Note: the PDK is modified. The flow below ran on ASAP7 with modified .lib files, in which the cells' delays, pin capacitances and power were randomly rescaled. The results are therefore not those of the original ASAP7. The other PDK files (.lef, .gds, wire RC) are unchanged.

--- config.mk ---
export PLATFORM = asap7
export DESIGN_NAME = clk_div_sequencer
export DESIGN_NICKNAME = d
export VERILOG_FILES = /design/src/rtl/clk_div_sequencer.sv
export SDC_FILE = /design/constraint.sdc
export NUM_CORES = 1
export LEC_CHECK = 0
export BC_NLDM_LIB_FILES = /design/modified/asap7sc7p5t_AO_RVT_FF_nldm_211120.lib /design/modified/asap7sc7p5t_INVBUF_RVT_FF_nldm_220122.lib /design/modified/asap7sc7p5t_OA_RVT_FF_nldm_211120.lib /design/modified/asap7sc7p5t_SIMPLE_RVT_FF_nldm_211120.lib /design/modified/asap7sc7p5t_SEQ_RVT_FF_nldm_220123.lib
export BUFFER_PORTS_ARGS = -buffer_cell BUFx2_ASAP7_75t_R
export CAP_MARGIN = 20
export CORE_MARGIN = 1
export CORE_UTILIZATION = 58
export CORNER = BC
export DETAILED_ROUTE_END_ITERATION = 10
export PLACE_DENSITY = 0.86
export SETUP_SLACK_MARGIN = 10.0
export SYNTH_ARGS = -nofsm -noshare
export SYNTH_HDL_FRONTEND = slang
export SYNTH_SLANG_ARGS = --single-unit
--- constraint.sdc ---
# times in ps, capacitances in fF
create_clock -name clk_in -period 670 [get_ports clk_in]
set_input_delay 134 -clock clk_in [delete_from_list [all_inputs] [get_ports clk_in]]
set_output_delay 134 -clock clk_in [all_outputs]
set_load 10 [all_outputs]
--- src/rtl/clk_div_sequencer.sv ---
// clk_div_sequencer
//   Divided-clock generator whose divide ratio can be changed at run time
//   without producing a runt pulse. A new ratio is taken only in RUN. The
//   block then drains the old ratio up to the next clk_out rising boundary,
//   holds clk_out high for HOLD_CYCLES cycles, and loads the new ratio.
// Ports
//   clk_in    : sole clock, rising edge
//   rst       : asynchronous, active-high reset
//   req_valid : a new divisor is offered
//   req_div   : offered divisor (0 is treated as 1)
//   req_ready : request accepted when req_valid && req_ready
//   clk_out   : registered divided clock
//   tick      : one-cycle pulse on the clk_out 0->1 edge
//   done      : one-cycle pulse when the new divisor takes effect
//   busy      : high whenever the state is not RUN
//   cur_div   : divisor currently in effect
module clk_div_sequencer #(
  parameter int WIDTH       = 32,
  parameter int DEFAULT_DIV = 1,
  parameter int HOLD_CYCLES = 2
) (
  input  logic             clk_in,
  input  logic             rst,
  input  logic             req_valid,
  input  logic [WIDTH-1:0] req_div,
  output logic             req_ready,
  output logic             clk_out,
  output logic             tick,
  output logic             done,
  output logic             busy,
  output logic [WIDTH-1:0] cur_div
);

  localparam logic [WIDTH-1:0] DEF_N = WIDTH'((DEFAULT_DIV == 0) ? 1 : DEFAULT_DIV);
  localparam int HW = (HOLD_CYCLES > 1) ? $clog2(HOLD_CYCLES) : 1;
  localparam logic [HW-1:0] HOLD_LAST = HW'(HOLD_CYCLES - 1);

  typedef enum logic [1:0] {S_RUN, S_DRAIN, S_HOLD, S_LOAD} state_t;

  state_t           state_q, state_d;
  logic [WIDTH-1:0] cnt_q, cnt_d;
  logic [WIDTH-1:0] div_q, div_d;
  logic [WIDTH-1:0] pend_q, pend_d;
  logic [HW-1:0]    hold_q, hold_d;
  logic             clk_q, clk_d;
  logic             tick_q, tick_d;
  logic             done_q, done_d;

  logic counting, wrap, rise, accept;

  assign counting = (state_q == S_RUN) || (state_q == S_DRAIN);
  assign wrap     = (cnt_q == div_q - WIDTH'(1));
  // 0->1 toggle of clk_out on this edge
  assign rise     = counting && wrap && !clk_q;
  assign accept   = req_valid && req_ready;

  // state register
  always_ff @(posedge clk_in or posedge rst) begin
    if (rst) state_q <= S_RUN;
    else     state_q <= state_d;
  end

  // next state
  always_comb begin
    state_d = state_q;
    unique case (state_q)
      S_RUN:   if (accept) state_d = S_DRAIN;
      // Only reached from RUN, so a rise on the acceptance edge never ends DRAIN
      S_DRAIN: if (rise) state_d = (HOLD_CYCLES == 0) ? S_LOAD : S_HOLD;
      S_HOLD:  if (hold_q == HOLD_LAST) state_d = S_LOAD;
      S_LOAD:  state_d = S_RUN;
      default: state_d = S_RUN;
    endcase
  end

  // datapath / outputs
  always_comb begin
    cnt_d  = cnt_q;
    clk_d  = clk_q;
    div_d  = div_q;
    pend_d = pend_q;
    hold_d = '0;
    tick_d = 1'b0;
    done_d = 1'b0;
    if (counting) begin
      if (wrap) begin
        cnt_d = '0;
        clk_d = ~clk_q;
      end else begin
        cnt_d = cnt_q + WIDTH'(1);
      end
      tick_d = rise;
    end
    if ((state_q == S_RUN) && accept)
      pend_d = (req_div == '0) ? WIDTH'(1) : req_div;
    if (state_q == S_HOLD) begin
      hold_d = hold_q + HW'(1);
      clk_d  = 1'b1;
    end
    if (state_q == S_LOAD) begin
      clk_d  = 1'b1;
      div_d  = pend_q;
      cnt_d  = '0;
      done_d = 1'b1;
    end
  end

  always_ff @(posedge clk_in or posedge rst) begin
    if (rst) begin
      cnt_q  <= '0;
      div_q  <= DEF_N;
      pend_q <= DEF_N;
      hold_q <= '0;
      clk_q  <= 1'b1;
      tick_q <= 1'b0;
      done_q <= 1'b0;
    end else begin
      cnt_q  <= cnt_d;
      div_q  <= div_d;
      pend_q <= pend_d;
      hold_q <= hold_d;
      clk_q  <= clk_d;
      tick_q <= tick_d;
      done_q <= done_d;
    end
  end

  assign req_ready = (state_q == S_RUN) && !rst;
  assign busy      = (state_q != S_RUN);
  assign clk_out   = clk_q;
  assign tick      = tick_q;
  assign done      = done_q;
  assign cur_div   = div_q;

endmodule
--- asap7_excerpts/config.mk ---
# Some lines of asap7/config.mk
# A value set with ?= is a default, which the design's own settings replace.
export DONT_USE_CELLS          = *x1p*_ASAP7* *xp*_ASAP7*
export DONT_USE_CELLS          += SDF* ICG*
export PLACE_DENSITY ?= 0.60
export MIN_ROUTING_LAYER       ?= M2
export MIN_CLK_ROUTING_LAYER   ?= M4
export MAX_ROUTING_LAYER       ?= M7
--- asap7_excerpts/tech.lef ---
# Some lines of asap7/lef/asap7_tech_1x_201209.lef
LAYER M1
  TYPE ROUTING ;
  DIRECTION VERTICAL ;
  PITCH 0.036 ;
  WIDTH 0.018 ;
END M1
LAYER M2
  TYPE ROUTING ;
  DIRECTION HORIZONTAL ;
  WIDTH 0.018 ;
  PITCH 0.045 0.036 ;
END M2
LAYER M3
  TYPE ROUTING ;
  DIRECTION VERTICAL ;
  PITCH 0.036 ;
  WIDTH 0.018 ;
END M3
LAYER M4
  TYPE ROUTING ;
  DIRECTION HORIZONTAL ;
  PITCH 0.048 ;
  WIDTH 0.024 ;
END M4
LAYER M5
  TYPE ROUTING ;
  DIRECTION VERTICAL ;
  PITCH 0.048 ;
  WIDTH 0.024 ;
END M5
LAYER M6
  TYPE ROUTING ;
  DIRECTION HORIZONTAL ;
  PITCH 0.064 ;
  WIDTH 0.032 ;
END M6
LAYER M7
  TYPE ROUTING ;
  DIRECTION VERTICAL ;
  PITCH 0.064 ;
  WIDTH 0.032 ;
  TYPE ROUTING ;
  DIRECTION VERTICAL ;
END M7
# Some lines of asap7/lef/asap7sc7p5t_28_R_1x_220121a.lef
SITE asap7sc7p5t
  CLASS CORE ;
  SIZE 0.054 BY 0.270 ;
END asap7sc7p5t
--- asap7_excerpts/setRC.tcl ---
# Some lines of asap7/setRC.tcl
# Resistance in kohm and capacitance in fF, per um of wire. Final timing uses extracted values instead.
set_layer_rc -layer M2 -resistance 4.62311E-02 -capacitance 1.84542E-01
set_layer_rc -layer M3 -resistance 3.63251E-02 -capacitance 1.53955E-01
set_layer_rc -layer M4 -resistance 2.03083E-02 -capacitance 1.89434E-01
set_layer_rc -layer M5 -resistance 1.93005E-02 -capacitance 1.71593E-01
set_layer_rc -layer M6 -resistance 1.18619E-02 -capacitance 1.76146E-01
set_layer_rc -layer M7 -resistance 1.25311E-02 -capacitance 1.47030E-01
set_wire_rc -signal -resistance 3.23151E-02 -capacitance 1.73323E-01
set_wire_rc -clock -resistance 5.13971E-02 -capacitance 1.44549E-01
--- asap7_excerpts/modified/cells.lib ---
/* modified .lib: these are not the original PDK's values */
/* An excerpt, not the whole library; the values are the modified ones that the flow read. Cells:
   for some kinds of gate, the type with the most total area after synthesis of the first run. Some
   cells of the worst setup path after layout of the first run are included. Some of that path's
   arcs have their delay table, with only the index points near the path's slews and loads. Where
   several tables fit an arc's edges, the slowest sets its delay; tables that set no delay on this
   path are left out. The other tables are samples, cut to their first index points. All files have
   the units and conditions of the first. Everything else is left out. */
/* /design/modified/asap7sc7p5t_AO_RVT_FF_nldm_211120.lib (modified) */
library (asap7sc7p5t_AO_RVT_FF_nldm_211120) {
  delay_model : table_lookup;
  capacitive_load_unit (1,ff);
  leakage_power_unit : "1pW";
  time_unit : "1ps";
  voltage_unit : "1V";
  input_threshold_pct_fall : 50;
  input_threshold_pct_rise : 50;
  nom_voltage : 0.77;
  output_threshold_pct_fall : 50;
  output_threshold_pct_rise : 50;
  slew_lower_threshold_pct_fall : 10;
  slew_lower_threshold_pct_rise : 10;
  slew_upper_threshold_pct_fall : 90;
  slew_upper_threshold_pct_rise : 90;
  lu_table_template (delay_template_7x7_x1) {
    variable_1 : input_net_transition;
    variable_2 : total_output_net_capacitance;
  }
  cell (AO21x1_ASAP7_75t_R) {
    area : 0.08748;
    leakage_power () {
      value : 74.6337;
    }
    pin (Y) {
      direction : output;
      function : "(A1 * A2) + (B)";
    }
    pin (A1) {
      direction : input;
      capacitance : 0.489806;
    }
    pin (A2) {
      direction : input;
      capacitance : 0.500997;
    }
    pin (B) {
      direction : input;
      capacitance : 0.501226;
    }
  }
  cell (AO221x1_ASAP7_75t_R) {
    area : 0.1458;
    pin (Y) {
      direction : output;
      function : "(A1 * A2) + (B1 * B2) + (C)";
      timing () {
        related_pin : "C";
        timing_sense : positive_unate;
        timing_type : combinational;
        when : "(A1 * !A2 * B1 * !B2)";
        cell_fall (delay_template_7x7_x1) {
          index_1 ("10, 20");
          index_2 ("0.72, 1.44");
          values ( \
            "33.8177, 37.7575", \
            "37.2801, 41.2087" \
          );
        }
      }
    }
    pin (A1) {
      direction : input;
      capacitance : 0.414274;
    }
    pin (A2) {
      direction : input;
      capacitance : 0.387267;
    }
    pin (B1) {
      direction : input;
      capacitance : 0.450644;
    }
    pin (B2) {
      direction : input;
      capacitance : 0.424693;
    }
    pin (C) {
      direction : input;
      capacitance : 0.422185;
    }
  }
}
/* /design/modified/asap7sc7p5t_INVBUF_RVT_FF_nldm_220122.lib (modified) */
library (asap7sc7p5t_INVBUF_RVT_FF_nldm_211120) {
  lu_table_template (delay_template_7x7_x1) {
    variable_1 : input_net_transition;
    variable_2 : total_output_net_capacitance;
  }
  cell (BUFx2_ASAP7_75t_R) {
    area : 0.0729;
    leakage_power () {
      value : 75.6714;
    }
    pin (Y) {
      direction : output;
      function : "A";
    }
    pin (A) {
      direction : input;
      capacitance : 0.461634;
    }
  }
  cell (BUFx3_ASAP7_75t_R) {
    area : 0.08748;
    pin (Y) {
      direction : output;
      function : "A";
      timing () {
        related_pin : "A";
        timing_sense : positive_unate;
        timing_type : combinational;
        cell_fall (delay_template_7x7_x1) {
          index_1 ("80, 160");
          index_2 ("5.76, 11.52");
          values ( \
            "53.4558, 61.642", \
            "68.6991, 77.3347" \
          );
        }
      }
    }
    pin (A) {
      direction : input;
      capacitance : 0.55481;
    }
  }
  cell (INVx1_ASAP7_75t_R) {
    area : 0.04374;
    leakage_power () {
      value : 15.9819;
    }
    pin (Y) {
      direction : output;
      function : "!A";
      timing () {
        related_pin : "A";
        timing_sense : negative_unate;
        timing_type : combinational;
        cell_rise (delay_template_7x7_x1) {
          index_1 ("5, 10, 20");
          index_2 ("0.72, 1.44");
          values ( \
            "7.67061, 10.5873", \
            "9.85347, 13.0709", \
            "12.9426, 17.2164" \
          );
        }
      }
    }
    pin (A) {
      direction : input;
      capacitance : 0.594833;
    }
  }
}
/* /design/modified/asap7sc7p5t_OA_RVT_FF_nldm_211120.lib (modified) */
library (asap7sc7p5t_OA_RVT_FF_nldm_211120) {
  lu_table_template (delay_template_7x7_x1) {
    variable_1 : input_net_transition;
    variable_2 : total_output_net_capacitance;
  }
  power_lut_template (power_template_7x7_x1) {
    variable_1 : input_transition_time;
    variable_2 : total_output_net_capacitance;
  }
  cell (OA21x2_ASAP7_75t_R) {
    area : 0.10206;
    leakage_power () {
      value : 68.6679;
    }
    pin (Y) {
      direction : output;
      function : "(A1 * B) + (A2 * B)";
      timing () {
        related_pin : "A1";
        timing_sense : positive_unate;
        timing_type : combinational;
        cell_rise (delay_template_7x7_x1) {
          index_1 ("5, 10, 20");
          index_2 ("1.44, 2.88");
          values ( \
            "28.4042, 32.9999", \
            "31.0583, 35.6551", \
            "36.1469, 40.6964" \
          );
        }
      }
      internal_power () {
        related_pin : "B";
        when : "(!A1 * A2)";
        rise_power (power_template_7x7_x1) {
          index_1 ("5, 10, 20");
          index_2 ("1.44, 2.88");
          values ( \
            "0.232155, 0.242899", \
            "0.225847, 0.235877", \
            "0.220761, 0.227939" \
          );
        }
      }
    }
    pin (A1) {
      direction : input;
      capacitance : 0.482318;
    }
    pin (A2) {
      direction : input;
      capacitance : 0.505822;
    }
    pin (B) {
      direction : input;
      capacitance : 0.49633;
    }
  }
}
/* /design/modified/asap7sc7p5t_SIMPLE_RVT_FF_nldm_211120.lib (modified) */
library (asap7sc7p5t_SIMPLE_RVT_FF_nldm_250407) {
  lu_table_template (delay_template_7x7) {
    variable_1 : input_net_transition;
    variable_2 : total_output_net_capacitance;
  }
  power_lut_template (power_template_7x7) {
    variable_1 : input_transition_time;
    variable_2 : total_output_net_capacitance;
  }
  cell (AND4x1_ASAP7_75t_R) {
    area : 0.10206;
    cell_leakage_power : 45.0283;
    leakage_power () {
      value : 45.0283;
    }
    pin (Y) {
      direction : output;
      function : "(A * B * C * D)";
      timing () {
        related_pin : "A";
        timing_sense : positive_unate;
        timing_type : combinational;
        cell_rise (delay_template_7x7) {
          index_1 ("20, 40, 80");
          index_2 ("0.72, 1.44, 2.88");
          values ( \
            "44.1992, 49.7688, 59.1132", \
            "51.5404, 57.2151, 66.8305", \
            "62.3097, 67.8955, 77.3179" \
          );
        }
      }
    }
    pin (A) {
      direction : input;
      capacitance : 0.677318;
    }
    pin (B) {
      direction : input;
      capacitance : 0.632275;
    }
    pin (C) {
      direction : input;
      capacitance : 0.630474;
    }
    pin (D) {
      direction : input;
      capacitance : 0.648958;
    }
  }
  cell (AND4x2_ASAP7_75t_R) {
    area : 0.11664;
    pin (Y) {
      direction : output;
      function : "(A * B * C * D)";
      timing () {
        related_pin : "A";
        timing_sense : positive_unate;
        timing_type : combinational;
        cell_rise (delay_template_7x7) {
          index_1 ("40, 80, 160");
          index_2 ("1.44, 2.88, 5.76");
          values ( \
            "63.0492, 69.4782, 79.8723", \
            "76.3219, 82.67, 93.0643", \
            "95.2798, 101.873, 112.356" \
          );
        }
      }
    }
    pin (A) {
      direction : input;
      capacitance : 0.676553;
    }
    pin (B) {
      direction : input;
      capacitance : 0.632051;
    }
    pin (C) {
      direction : input;
      capacitance : 0.629708;
    }
    pin (D) {
      direction : input;
      capacitance : 0.647971;
    }
  }
  cell (NAND2x1_ASAP7_75t_R) {
    area : 0.08748;
    cell_leakage_power : 35.0509;
    leakage_power () {
      value : 35.0509;
    }
    pin (Y) {
      direction : output;
      function : "(!A) + (!B)";
      timing () {
        related_pin : "A";
        timing_sense : negative_unate;
        timing_type : combinational;
        cell_rise (delay_template_7x7) {
          index_1 ("5, 10, 20");
          index_2 ("0.72, 1.44, 2.88");
          values ( \
            "8.29779, 10.4402, 14.6048", \
            "10.0516, 12.2068, 16.3997", \
            "13.1549, 15.7193, 20.0775" \
          );
        }
      }
      internal_power () {
        related_pin : "B";
        rise_power (power_template_7x7) {
          index_1 ("5, 10, 20");
          index_2 ("0.72, 1.44, 2.88");
          values ( \
            "0.347049, 0.379437, 0.409071", \
            "0.316529, 0.344629, 0.377313", \
            "0.30574, 0.32255, 0.345102" \
          );
        }
      }
    }
    pin (A) {
      direction : input;
      capacitance : 0.733706;
    }
    pin (B) {
      direction : input;
      capacitance : 0.734774;
    }
  }
  cell (NOR2x1_ASAP7_75t_R) {
    area : 0.08748;
    cell_leakage_power : 44.038;
    leakage_power () {
      value : 44.038;
    }
    pin (Y) {
      direction : output;
      function : "(!A * !B)";
      timing () {
        related_pin : "A";
        timing_sense : negative_unate;
        timing_type : combinational;
        cell_rise (delay_template_7x7) {
          index_1 ("5, 10, 20");
          index_2 ("0.72, 1.44");
          values ( \
            "8.78647, 11.2328", \
            "10.3647, 12.8891", \
            "12.398, 15.4077" \
          );
        }
      }
    }
    pin (A) {
      direction : input;
      capacitance : 0.947813;
    }
    pin (B) {
      direction : input;
      capacitance : 0.960645;
    }
  }
  cell (OR4x1_ASAP7_75t_R) {
    area : 0.10206;
    cell_leakage_power : 48.486;
    leakage_power () {
      value : 48.486;
    }
    pin (Y) {
      direction : output;
      function : "(A) + (B) + (C) + (D)";
      timing () {
        related_pin : "D";
        timing_sense : positive_unate;
        timing_type : combinational;
        cell_fall (delay_template_7x7) {
          index_1 ("5, 10, 20");
          index_2 ("5.76, 11.52, 23.04");
          values ( \
            "60.6588, 81.5533, 121.418", \
            "61.8239, 82.7175, 122.577", \
            "64.0432, 84.9601, 124.838" \
          );
        }
      }
    }
    pin (A) {
      direction : input;
      capacitance : 0.584668;
    }
    pin (B) {
      direction : input;
      capacitance : 0.546144;
    }
    pin (C) {
      direction : input;
      capacitance : 0.544977;
    }
    pin (D) {
      direction : input;
      capacitance : 0.561094;
    }
  }
  cell (TIEHIx1_ASAP7_75t_R) {
    area : 0.04374;
    cell_leakage_power : 0.475665;
    leakage_power () {
      value : 0.475665;
    }
    pin (H) {
      direction : output;
      function : "1";
    }
  }
  cell (XNOR2x2_ASAP7_75t_R) {
    area : 0.16038;
    cell_leakage_power : 72.5516;
    leakage_power () {
      value : 72.5516;
    }
    pin (Y) {
      direction : output;
      function : "(A * B) + (!A * !B)";
      timing () {
        related_pin : "A";
        timing_sense : negative_unate;
        timing_type : combinational;
        when : "!B";
        cell_fall (delay_template_7x7) {
          index_1 ("5, 10, 20, 40");
          index_2 ("1.44, 2.88");
          values ( \
            "31.9539, 35.3314", \
            "33.8576, 37.2331", \
            "36.9858, 40.3464", \
            "41.2317, 44.5929" \
          );
        }
      }
    }
    pin (A) {
      direction : input;
      capacitance : 0.790035;
    }
    pin (B) {
      direction : input;
      capacitance : 0.740468;
    }
  }
}
/* /design/modified/asap7sc7p5t_SEQ_RVT_FF_nldm_220123.lib (modified) */
library (asap7sc7p5t_SEQ_RVT_FF_nldm_220123) {
  lu_table_template (delay_template_7x7) {
    variable_1 : input_net_transition;
    variable_2 : total_output_net_capacitance;
  }
  power_lut_template (passive_power_template_7x1) {
    variable_1 : input_transition_time;
  }
  cell (DFFASRHQNx1_ASAP7_75t_R) {
    area : 0.37908;
    leakage_power () {
      value : 83.8952;
    }
    pin (QN) {
      direction : output;
      function : "IQN";
      timing () {
        related_pin : "CLK";
        timing_sense : non_unate;
        timing_type : rising_edge;
        cell_rise (delay_template_7x7) {
          index_1 ("10, 20, 40");
          index_2 ("5.76, 11.52");
          values ( \
            "69.0113, 88.8113", \
            "72.2641, 92.0567", \
            "76.9772, 96.7618" \
          );
        }
      }
    }
    pin (CLK) {
      direction : input;
      capacitance : 0.427679;
      internal_power () {
        when : "(!D * !RESETN * !SETN * !QN)";
        rise_power (passive_power_template_7x1) {
          index_1 ("5, 10, 20");
          values ( \
            "0.331155, 0.326363, 0.321722" \
          );
        }
      }
    }
    pin (D) {
      direction : input;
      capacitance : 0.529915;
    }
    pin (RESETN) {
      direction : input;
      capacitance : 0.682473;
    }
    pin (SETN) {
      direction : input;
      capacitance : 0.989791;
    }
    ff (IQN,IQNN) {
      clear : "!SETN";
      clocked_on : "CLK";
      next_state : "!D";
      preset : "!RESETN";
    }
  }
}
Results with the modified .lib:
### Use of the excerpt's cells after synthesis of the first run

Cells by type
* DFFASRHQNx1: count 102, area 38.666 µm²
* OA21x2: count 78, area 7.961 µm²
* NAND2x1: count 80, area 6.998 µm²
* XNOR2x2: count 28, area 4.491 µm²
* AND4x1: count 36, area 3.674 µm²
* INVx1: count 82, area 3.587 µm²
* BUFx2: count 37, area 2.697 µm²
* AO21x1: count 28, area 2.449 µm²
* OR4x1: count 20, area 2.041 µm²
* NOR2x1: count 20, area 1.750 µm²
* AO221x1: count 10, area 1.458 µm²
* BUFx3: count 10, area 0.875 µm²
* AND4x2: count 1, area 0.117 µm²
* TIEHIx1: count 1, area 0.044 µm²
* types not in the excerpt (24): count 167, area 20.150 µm²
* total: count 700, area 96.957 µm²

### Worst setup path after layout of the first run, arc by arc

Loads are pin plus wire capacitance. Wire resistance can move a delay away from a plain table lookup.

* kind: register -> register
* launch clock arrival: 80.6 ps

Arc by arc
* DFFASRHQNx1: pins CLK to QN, edge in and out rise to rise, input wire delay 0.0 ps, input slew 34.7 ps, load capacitance 5.87 fF, cell delay 76.0 ps
* AND4x2: pins A to Y, edge in and out rise to rise, input wire delay 0.3 ps, input slew 54.3 ps, load capacitance 1.53 fF, cell delay 68.1 ps
* BUFx3: pins A to Y, edge in and out rise to rise, input wire delay 0.2 ps, input slew 24.7 ps, load capacitance 13.19 fF, cell delay 44.2 ps
* AND4x1: pins A to Y, edge in and out rise to rise, input wire delay 1.1 ps, input slew 51.2 ps, load capacitance 2.72 fF, cell delay 68.6 ps
* AND2x2: pins B to Y, edge in and out rise to rise, input wire delay 0.1 ps, input slew 45.9 ps, load capacitance 0.83 fF, cell delay 42.3 ps
* XNOR2x2: pins A to Y, edge in and out rise to fall, input wire delay 0.1 ps, input slew 14.7 ps, load capacitance 1.31 fF, cell delay 35.0 ps
* OR4x1: pins B to Y, edge in and out fall to fall, input wire delay 0.1 ps, input slew 10.7 ps, load capacitance 0.68 fF, cell delay 36.5 ps
* OR4x1: pins D to Y, edge in and out fall to fall, input wire delay 0.1 ps, input slew 14.1 ps, load capacitance 13.84 fF, cell delay 90.3 ps
* BUFx3: pins A to Y, edge in and out fall to fall, input wire delay 1.8 ps, input slew 114.7 ps, load capacitance 7.15 fF, cell delay 61.6 ps
* AND5x1: pins D to Y, edge in and out fall to fall, input wire delay 1.4 ps, input slew 30.7 ps, load capacitance 0.53 fF, cell delay 46.7 ps
* AO221x1: pins C to Y, edge in and out fall to fall, input wire delay 0.0 ps, input slew 15.1 ps, load capacitance 0.57 fF, cell delay 34.8 ps

* arrival: 689.7 ps
* required time: 748.2 ps
* slack: 58.5 ps

Results with the modified .lib:
==> results of run 1 <==
==> cells in the mapped netlist, types with 10 or more instances <==
library cell | n | area, um^2
OR5x1 | 11 | 1.28
INVx1 | 82 | 3.59
NOR2x1 | 20 | 1.75
AND3x1 | 32 | 2.80
BUFx2 | 37 | 2.70
XNOR2x2 | 28 | 4.49
AND5x1 | 14 | 1.63
DFFASRHQNx1 | 102 | 38.7
OR3x1 | 15 | 1.31
AO21x1 | 28 | 2.45
OR4x1 | 20 | 2.04
AO221x1 | 10 | 1.46
AND4x1 | 36 | 3.67
NAND2x1 | 80 | 7.00
BUFx3 | 10 | 0.875
XOR2x2 | 15 | 2.41
OA21x2 | 78 | 7.96
AND2x2 | 16 | 1.40
==> layout make-up <==
class | instances | area [um^2]
Clock buffer | 11 | 1.43
Clock inverter | 5 | 0.729
Fill cell | 832 | 55.7
Inverter | 82 | 3.62
Multi-Input combinational cell | 460 | 50.0
Sequential cell | 102 | 38.7
Tap cell | 94 | 2.74
Tie cell | 102 | 4.46
Timing Repair Buffer | 77 | 5.70
==> per-stage QoR <==
step | power, uW | hold slack [ps] | std cells | util, % | setup WS (ps)
2_1_floorplan | 299 | 46.6 | 801 | - | 139
5_1_grt | 462 | 52.4 | 933 | 65.8 | 45.0
6_report | 448 | 49.9 | 933 | 65.8 | 58.5
4_1_cts | 449 | 50.0 | 933 | 65.8 | 64.3
3_3_place_gp | 309 | 48.3 | 917 | 64.5 | 73.7
3_5_place_dp | 311 | 50.8 | 917 | 64.5 | 67.0
==> worst max-delay path: stages (launching register included) <==
cell and delay (ps):
DFFASRHQNx1 76, AND4x2 68, BUFx3 44, AND4x1 69, AND2x2 42, XNOR2x2 35
OR4x1 37, OR4x1 90, BUFx3 62, AND5x1 47, AO221x1 35
==> routing by layer <==
metal  wire [um]  share of wire [%]  global-route usage, %  vias to the layer above
M1             -                  -                      -                     2592
M2           667                 36                   24.6                     3845
M3           917                 49                   19.8                      478
M4           216                 12                   2.47                       65
M5            66                3.5                   3.09                        0
M6             0                  0                      0                        0
M7             0                  0                      0                        -
==> worst paths after layout <==
check                                       start                    end
hold / removal              pend_q[0]$_DFFE_PP1P_  pend_q[0]$_DFFE_PP1P_
setup reg to reg           cur_div[0]$_DFFE_PP1P_   cnt_q[7]$_DFFE_PP0P_
max in group asynchronous                     rst  cnt_q[11]$_DFFE_PP0P_
setup / recovery           cur_div[0]$_DFFE_PP1P_   cnt_q[7]$_DFFE_PP0P_
hold reg to reg             pend_q[0]$_DFFE_PP1P_  pend_q[0]$_DFFE_PP1P_
min in group asynchronous                     rst  pend_q[5]$_DFFE_PP0P_
==> layout by cell type, fill, tap and decap left out, types with 15 or more instances in the layout <==
| cell type | instances |
|---|---|
| XNOR2x2 | 28 |
| OA21x2 | 78 |
| AO21x1 | 28 |
| INVx1 | 81 |
| AND4x1 | 36 |
| NAND2x1 | 80 |
| BUFx2 | 72 |
| AND3x1 | 32 |
| DFFASRHQNx1 | 102 |
| XOR2x2 | 15 |
| AND2x2 | 16 |
| OR3x1 | 15 |
| NOR2x1 | 19 |
| TIEHIx1 | 102 |
| OR4x1 | 20 |
==> report_power, final <==
part | leakage (uW) | internal [uW] | switching (uW)
logic | 0.0331 | 52.4 | 30.5
registers | 0.00486 | 203 | 20.6
clock network | 0.00124 | 68.0 | 73.9
==> flip-flops by register name, indices dropped and copies added (netlist names) <==
signal   count
clk_out      1
cnt_q       32
cur_div     32
done         1
hold_q       1
pend_q      32
state_q      2
tick         1
==> logic make-up (layout without fill, tap and decap cells) <==
group | count (synthesis) | count (layout) | synth area share, %
compound gates | 156 | 156 | 18.6
xor+xnor | 43 | 43 | 7.11
flops | 102 | 102 | 39.9
other cells | 1 | 102 | 0.0451
buf+inv | 137 | 175 | 8.56
simple gates | 261 | 261 | 25.8
==> run summary, run 1 <==
Worst-Skew Late Latency -> 82 ps
TritonCTS clock tree -> done
Post-Syn Area -> 97.0 um^2
Total Die Area -> 223 um^2
postcts setup bufs -> 0
CTS Buf Count -> 9
status -> complete, no violations
max_cap viols -> 0
critical path arrival -> 690 ps
Hold Crit Class -> flop to flop
total I/O pin count -> 72
clk slew on worst S/H paths -> 35 ps
1st-iter DRT viols -> 230
Total Wirelength -> 1870 um
core region area -> 163 um^2
clock sinks -> 102
largest net degree at the start of global routing -> 72
crit path launch type -> flop
Die H -> 14.9 um
flop-to-flop setup slack -> 59 ps
CP Capture Type -> flop
drt drc -> 0
worst reg2reg path depth -> 10
Slew HR -> 24.7%
Seq/Total Area, Yosys -> 39.9%
Die X -> 14.9 um
grt ovf -> 0
Final Instance Area -> 107 um^2
Via Count -> 6980
Via density -> 7.48
Max Fclk -> 1640 MHz
Layout Nets -> 869
period utilization -> 91.3%
maximum fanout along the worst path -> 19
Final Setup Violations -> 0
share of synthesized registers carrying an async set or reset -> 100%
global-route wire length before repair -> 2980 um
Worst Path Required -> 748 ps
Cell Area, Placed -> 105 um^2
max-slew violation count -> 0
Netlist cell types -> 38
root buf cell -> BUFx4
Setup Skew -> 5.66 ps
DR WL/cell -> 2.00 um
Gate Count Post-Synth -> 700
share of cells above drive strength 1 -> 31.3%
Pre-antenna DRT Iters -> 4
setup tns final -> 0 ps
RSZ-0062 raised after global routing -> false
vias in the first global route -> 6036
Least-Margin Pin Slew -> 241 ps
VDD IR-drop max -> 1.80 mV
pwr dens -> 4170 nW/um^2
Core Rows -> 47
H-tree depth -> 3
final hold viol count -> 0
Area growth syn-to-layout -> 10.7%
post-cts repair resize count -> 0
clk buf depth -> 2
ys flop type -> DFFASRHQNx1
initial core utilization -> 59.4%
antenna-violating nets left -> 0
Setup Crit Path Kind -> flop to flop
Hold Path Depth -> 1
Synth Area per Inst -> 0.139 um^2
#FFs+latches synth -> 102
Lkg Pwr -> 0.0392 uW
IO buf count -> 71
Ys Warns -> 1
hpwl dp -> 1450 um
Post-CTS Hold Buffers -> 0
antenna diode count -> 0
GP Congestion -> 0.669
Total Routing Usage GR -> 10.2%
Min Clock Period, post-route -> 611 ps
No activity file was read; power rests on OpenSTA's default activity.
==> run 2: changes to the inputs <==
--- a/config.mk
+++ b/config.mk
@@ -13,6 +13,7 @@
 export CORNER = BC
 export DETAILED_ROUTE_END_ITERATION = 10
 export PLACE_DENSITY = 0.86
+export RECOVER_POWER = 25
 export SETUP_SLACK_MARGIN = 10.0
 export SYNTH_ARGS = -nofsm -noshare
 export SYNTH_HDL_FRONTEND = slang
Results with the modified .lib:
==> run 2 against run 1 <==
Effect of this change:
- the flow now finishes with violations (capacitance limit, slew limit)
- final cell count unchanged
- clock power hardly changed
- non-clock buffer count stayed put
- sequential power about the same
- sequential cell count stayed put
- critical endpoint unchanged
- largest power group unchanged
- sequential share of layout area is essentially flat
- combinational power barely moved
==> run summary, run 2 (synthesis gave the netlist of run 1 again) <==
largest net degree at the start of global routing -> 72 (unchanged)
total I/O pin count -> 72 (unchanged)
WP buf/inv -> 2 (unchanged)
Layout Nets -> 869 (unchanged)
TritonCTS clock tree -> done (unchanged)
global-route layer with the greatest usage -> M2 (unchanged)
commonest non-fill, non-tap cells in the layout -> 102 x DFFASRHQNx1, 102 x TIEHIx1, 82 x INVx1 (was 102 x DFFASRHQNx1, 102 x TIEHIx1, 81 x INVx1)
Crit-path slowest cell -> OR4x1 (unchanged)
hpwl dp -> 1450 um (unchanged)
IO buf count -> 71 (unchanged)
Max Fclk -> 1630 MHz (was 1640 MHz)
failing checks -> capacitance limit, slew limit
Finished Layout Cells -> 933 (unchanged)
WL M4 -> 213 um (was 216 um)
grt ovf -> 0 (unchanged)
Final Instance Area -> 107 um^2 (about the same)
final hold viol count -> 0 (unchanged)
Hold Crit Class -> flop to flop (unchanged)
Min Clock Period, post-route -> 612 ps (was 611 ps)
Lkg Pwr -> 0.0392 uW (about the same)
setup tns final -> 0 ps (unchanged)
Die X -> 14.9 um (unchanged)
r2r startpoint -> cur_div[0]$_DFFE_PP1P_ (unchanged)
# placed instances -> 917 (unchanged)
Setup Crit Path Kind -> flop to flop (unchanged)
Seq pwr share -> 49.9% (was 49.8%)
M2 usage -> 24.6% (unchanged)
initial core utilization -> 59.4% (unchanged)
root buf cell -> BUFx4 (unchanged)
Hold Path Depth -> 1 (unchanged)
core region area -> 163 um^2 (unchanged)
Cell Area, Placed -> 105 um^2 (unchanged)
Via density -> 7.47 (was 7.48)
Total Routing Usage GR -> 10.2% (unchanged)
CTS Buf Count -> 9 (unchanged)
vias in the first global route -> 6036 (unchanged)
worst reg2reg path depth -> 10 (unchanged)
max-slew violation count -> 72 (was 0)
critical path arrival -> 690 ps (about the same)
Slew HR -> -78.5% (was 24.7%)
antenna-violating nets left -> 0 (unchanged)
clock sinks -> 102 (unchanged)
1st-iter DRT viols -> 212 (was 230)
antenna diode count -> 0 (unchanged)
clk slew on worst S/H paths -> 35 ps (about the same)
Die H -> 14.9 um (unchanged)
Via Count -> 6968 (was 6980)
M3 usage -> 19.8% (unchanged)
Worst Hold Path EP -> pend_q[0]$_DFFE_PP1P_ (unchanged)
Pre-antenna DRT Iters -> 4 (unchanged)
max_cap viols -> 1 (was 0)
drt drc -> 0 (unchanged)
Core Rows -> 47 (unchanged)
critical path's largest stage delay -> 90 ps (about the same)
crit path launch type -> flop (unchanged)
critical path, cell by cell -> AND4x2 > BUFx3 > AND4x1 > AND2x2 > XNOR2x2 > OR4x1 > OR4x1 > BUFx3 > AND5x1 > AO221x1 (unchanged)
M3 WL -> 924 um (was 917 um)
Sw Share -> 27.9% (about the same)
Hold Startpoint -> pend_q[0]$_DFFE_PP1P_ (unchanged)
global-route wire length before repair -> 2980 um (unchanged)
post-cts repair resize count -> 0 (unchanged)
period utilization -> 91.3% (about the same)
VDD IR-drop max -> 1.81 mV (was 1.80 mV)
status -> finished with violations (was complete, no violations)
postcts setup bufs -> 0 (unchanged)
Total Die Area -> 223 um^2 (unchanged)
CP Capture Type -> flop (unchanged)
Area growth syn-to-layout -> 10.7% (about the same)
pwr dens -> 4180 nW/um^2 (was 4170 nW/um^2)
Least-Margin Pin Slew -> 571 ps (was 241 ps)
reg2reg end -> cnt_q[7]$_DFFE_PP0P_ (unchanged)
GP Congestion -> 0.669 (unchanged)
share of cells above drive strength 1 -> 31.2% (was 31.3%)
NetSw -> 125 uW (about the same)
grt M4 use -> 2.47% (unchanged)
Worst-Skew Late Latency -> 82 ps (about the same)
clk buf depth -> 2 (unchanged)
cell family with most CP delay -> simple AND/OR/NAND/NOR gates (unchanged)
Clk pwr share -> 31.7% (about the same)
Total Wirelength -> 1870 um (about the same)
M2 wire length -> 666 um (was 667 um)
Final Setup Violations -> 0 (unchanged)
RSZ-0062 raised after global routing -> false (unchanged)
flop-to-flop setup slack -> 58 ps (was 59 ps)
Internal -> 324 uW (was 323 uW)
post-layout util -> 65.8% (about the same)
Setup Skew -> 5.78 ps (was 5.66 ps)
Worst Path Required -> 749 ps (was 748 ps)
DR WL/cell -> 2.00 um (about the same)
H-tree depth -> 3 (unchanged)
Post-CTS Hold Buffers -> 0 (unchanged)
maximum fanout along the worst path -> 19 (unchanged)
Logic pwr share -> 18.5% (about the same)
run 2: changes by cell type in the layout (fill, tap and decap cells not counted):
cell and change:
INVx1 +1, INVx3 -1
run 2: power groups by stage:
stage / combinational (uW) / sequential, uW / clock (uW)
floorplan: 72.9 / 226 / 0
CTS: 82.6 / 223 / 143
global route: 87.3 / 226 / 150
finish: 82.9 / 224 / 142
global placement: 81.1 / 227 / 0
detailed placement: 82.2 / 228 / 0
run 2: through the flow:
step / power [uW] / setup WS (ps) / hold slack, ps
floorplan: 299 / 139 / 46.6
global placement: 309 / 73.7 / 48.3
detailed placement: 311 / 67.0 / 50.8
CTS: 449 / 64.3 / 50.0
global route: 463 / 45.0 / 52.4
finish: 449 / 58.4 / 49.7
run 2: worst max-delay path by stage:
stage                      startpoint                      to  slack, ps  depth (start not counted)
2_1_floorplan  cur_div[1]$_DFFE_PP0P_  state_q[0]$_DFFE_PP0P_        139                         13
3_3_place_gp   cur_div[0]$_DFFE_PP1P_    cnt_q[7]$_DFFE_PP0P_         74                         10
3_5_place_dp   cur_div[0]$_DFFE_PP1P_    cnt_q[7]$_DFFE_PP0P_         67                         10
4_1_cts        cur_div[0]$_DFFE_PP1P_    cnt_q[7]$_DFFE_PP0P_         64                         10
5_1_grt        cur_div[0]$_DFFE_PP1P_    cnt_q[7]$_DFFE_PP0P_         45                         10
6_report       cur_div[0]$_DFFE_PP1P_    cnt_q[7]$_DFFE_PP0P_         58                         10
run 2: worst reg2reg max path, stage delays in order (launching register included):
cell and delay (ps):
DFFASRHQNx1 76, AND4x2 69, BUFx3 45, AND4x1 69, AND2x2 42, XNOR2x2 35, OR4x1 37, OR4x1 91
BUFx3 64, AND5x1 47, AO221x1 35
run 2: area by class of cell:
cell class / instances / area [um^2]
multi-input combinational: 460 / 50.0
tap: 94 / 2.74
sequential: 102 / 38.7
fill: 833 / 55.8
inverter: 82 / 3.59
clock inverter: 5 / 0.729
tie: 102 / 4.46
clock buffer: 11 / 1.43
timing repair buffer: 77 / 5.70
run 2: routing by layer:
layer | vias to the layer above | share of wire (%)
M6 | 0 | 0.054
M1 | 2592 | -
M2 | 3830 | 36
M7 | - | 0
M4 | 67 | 11
M5 | 2 | 3.2
M3 | 477 | 50
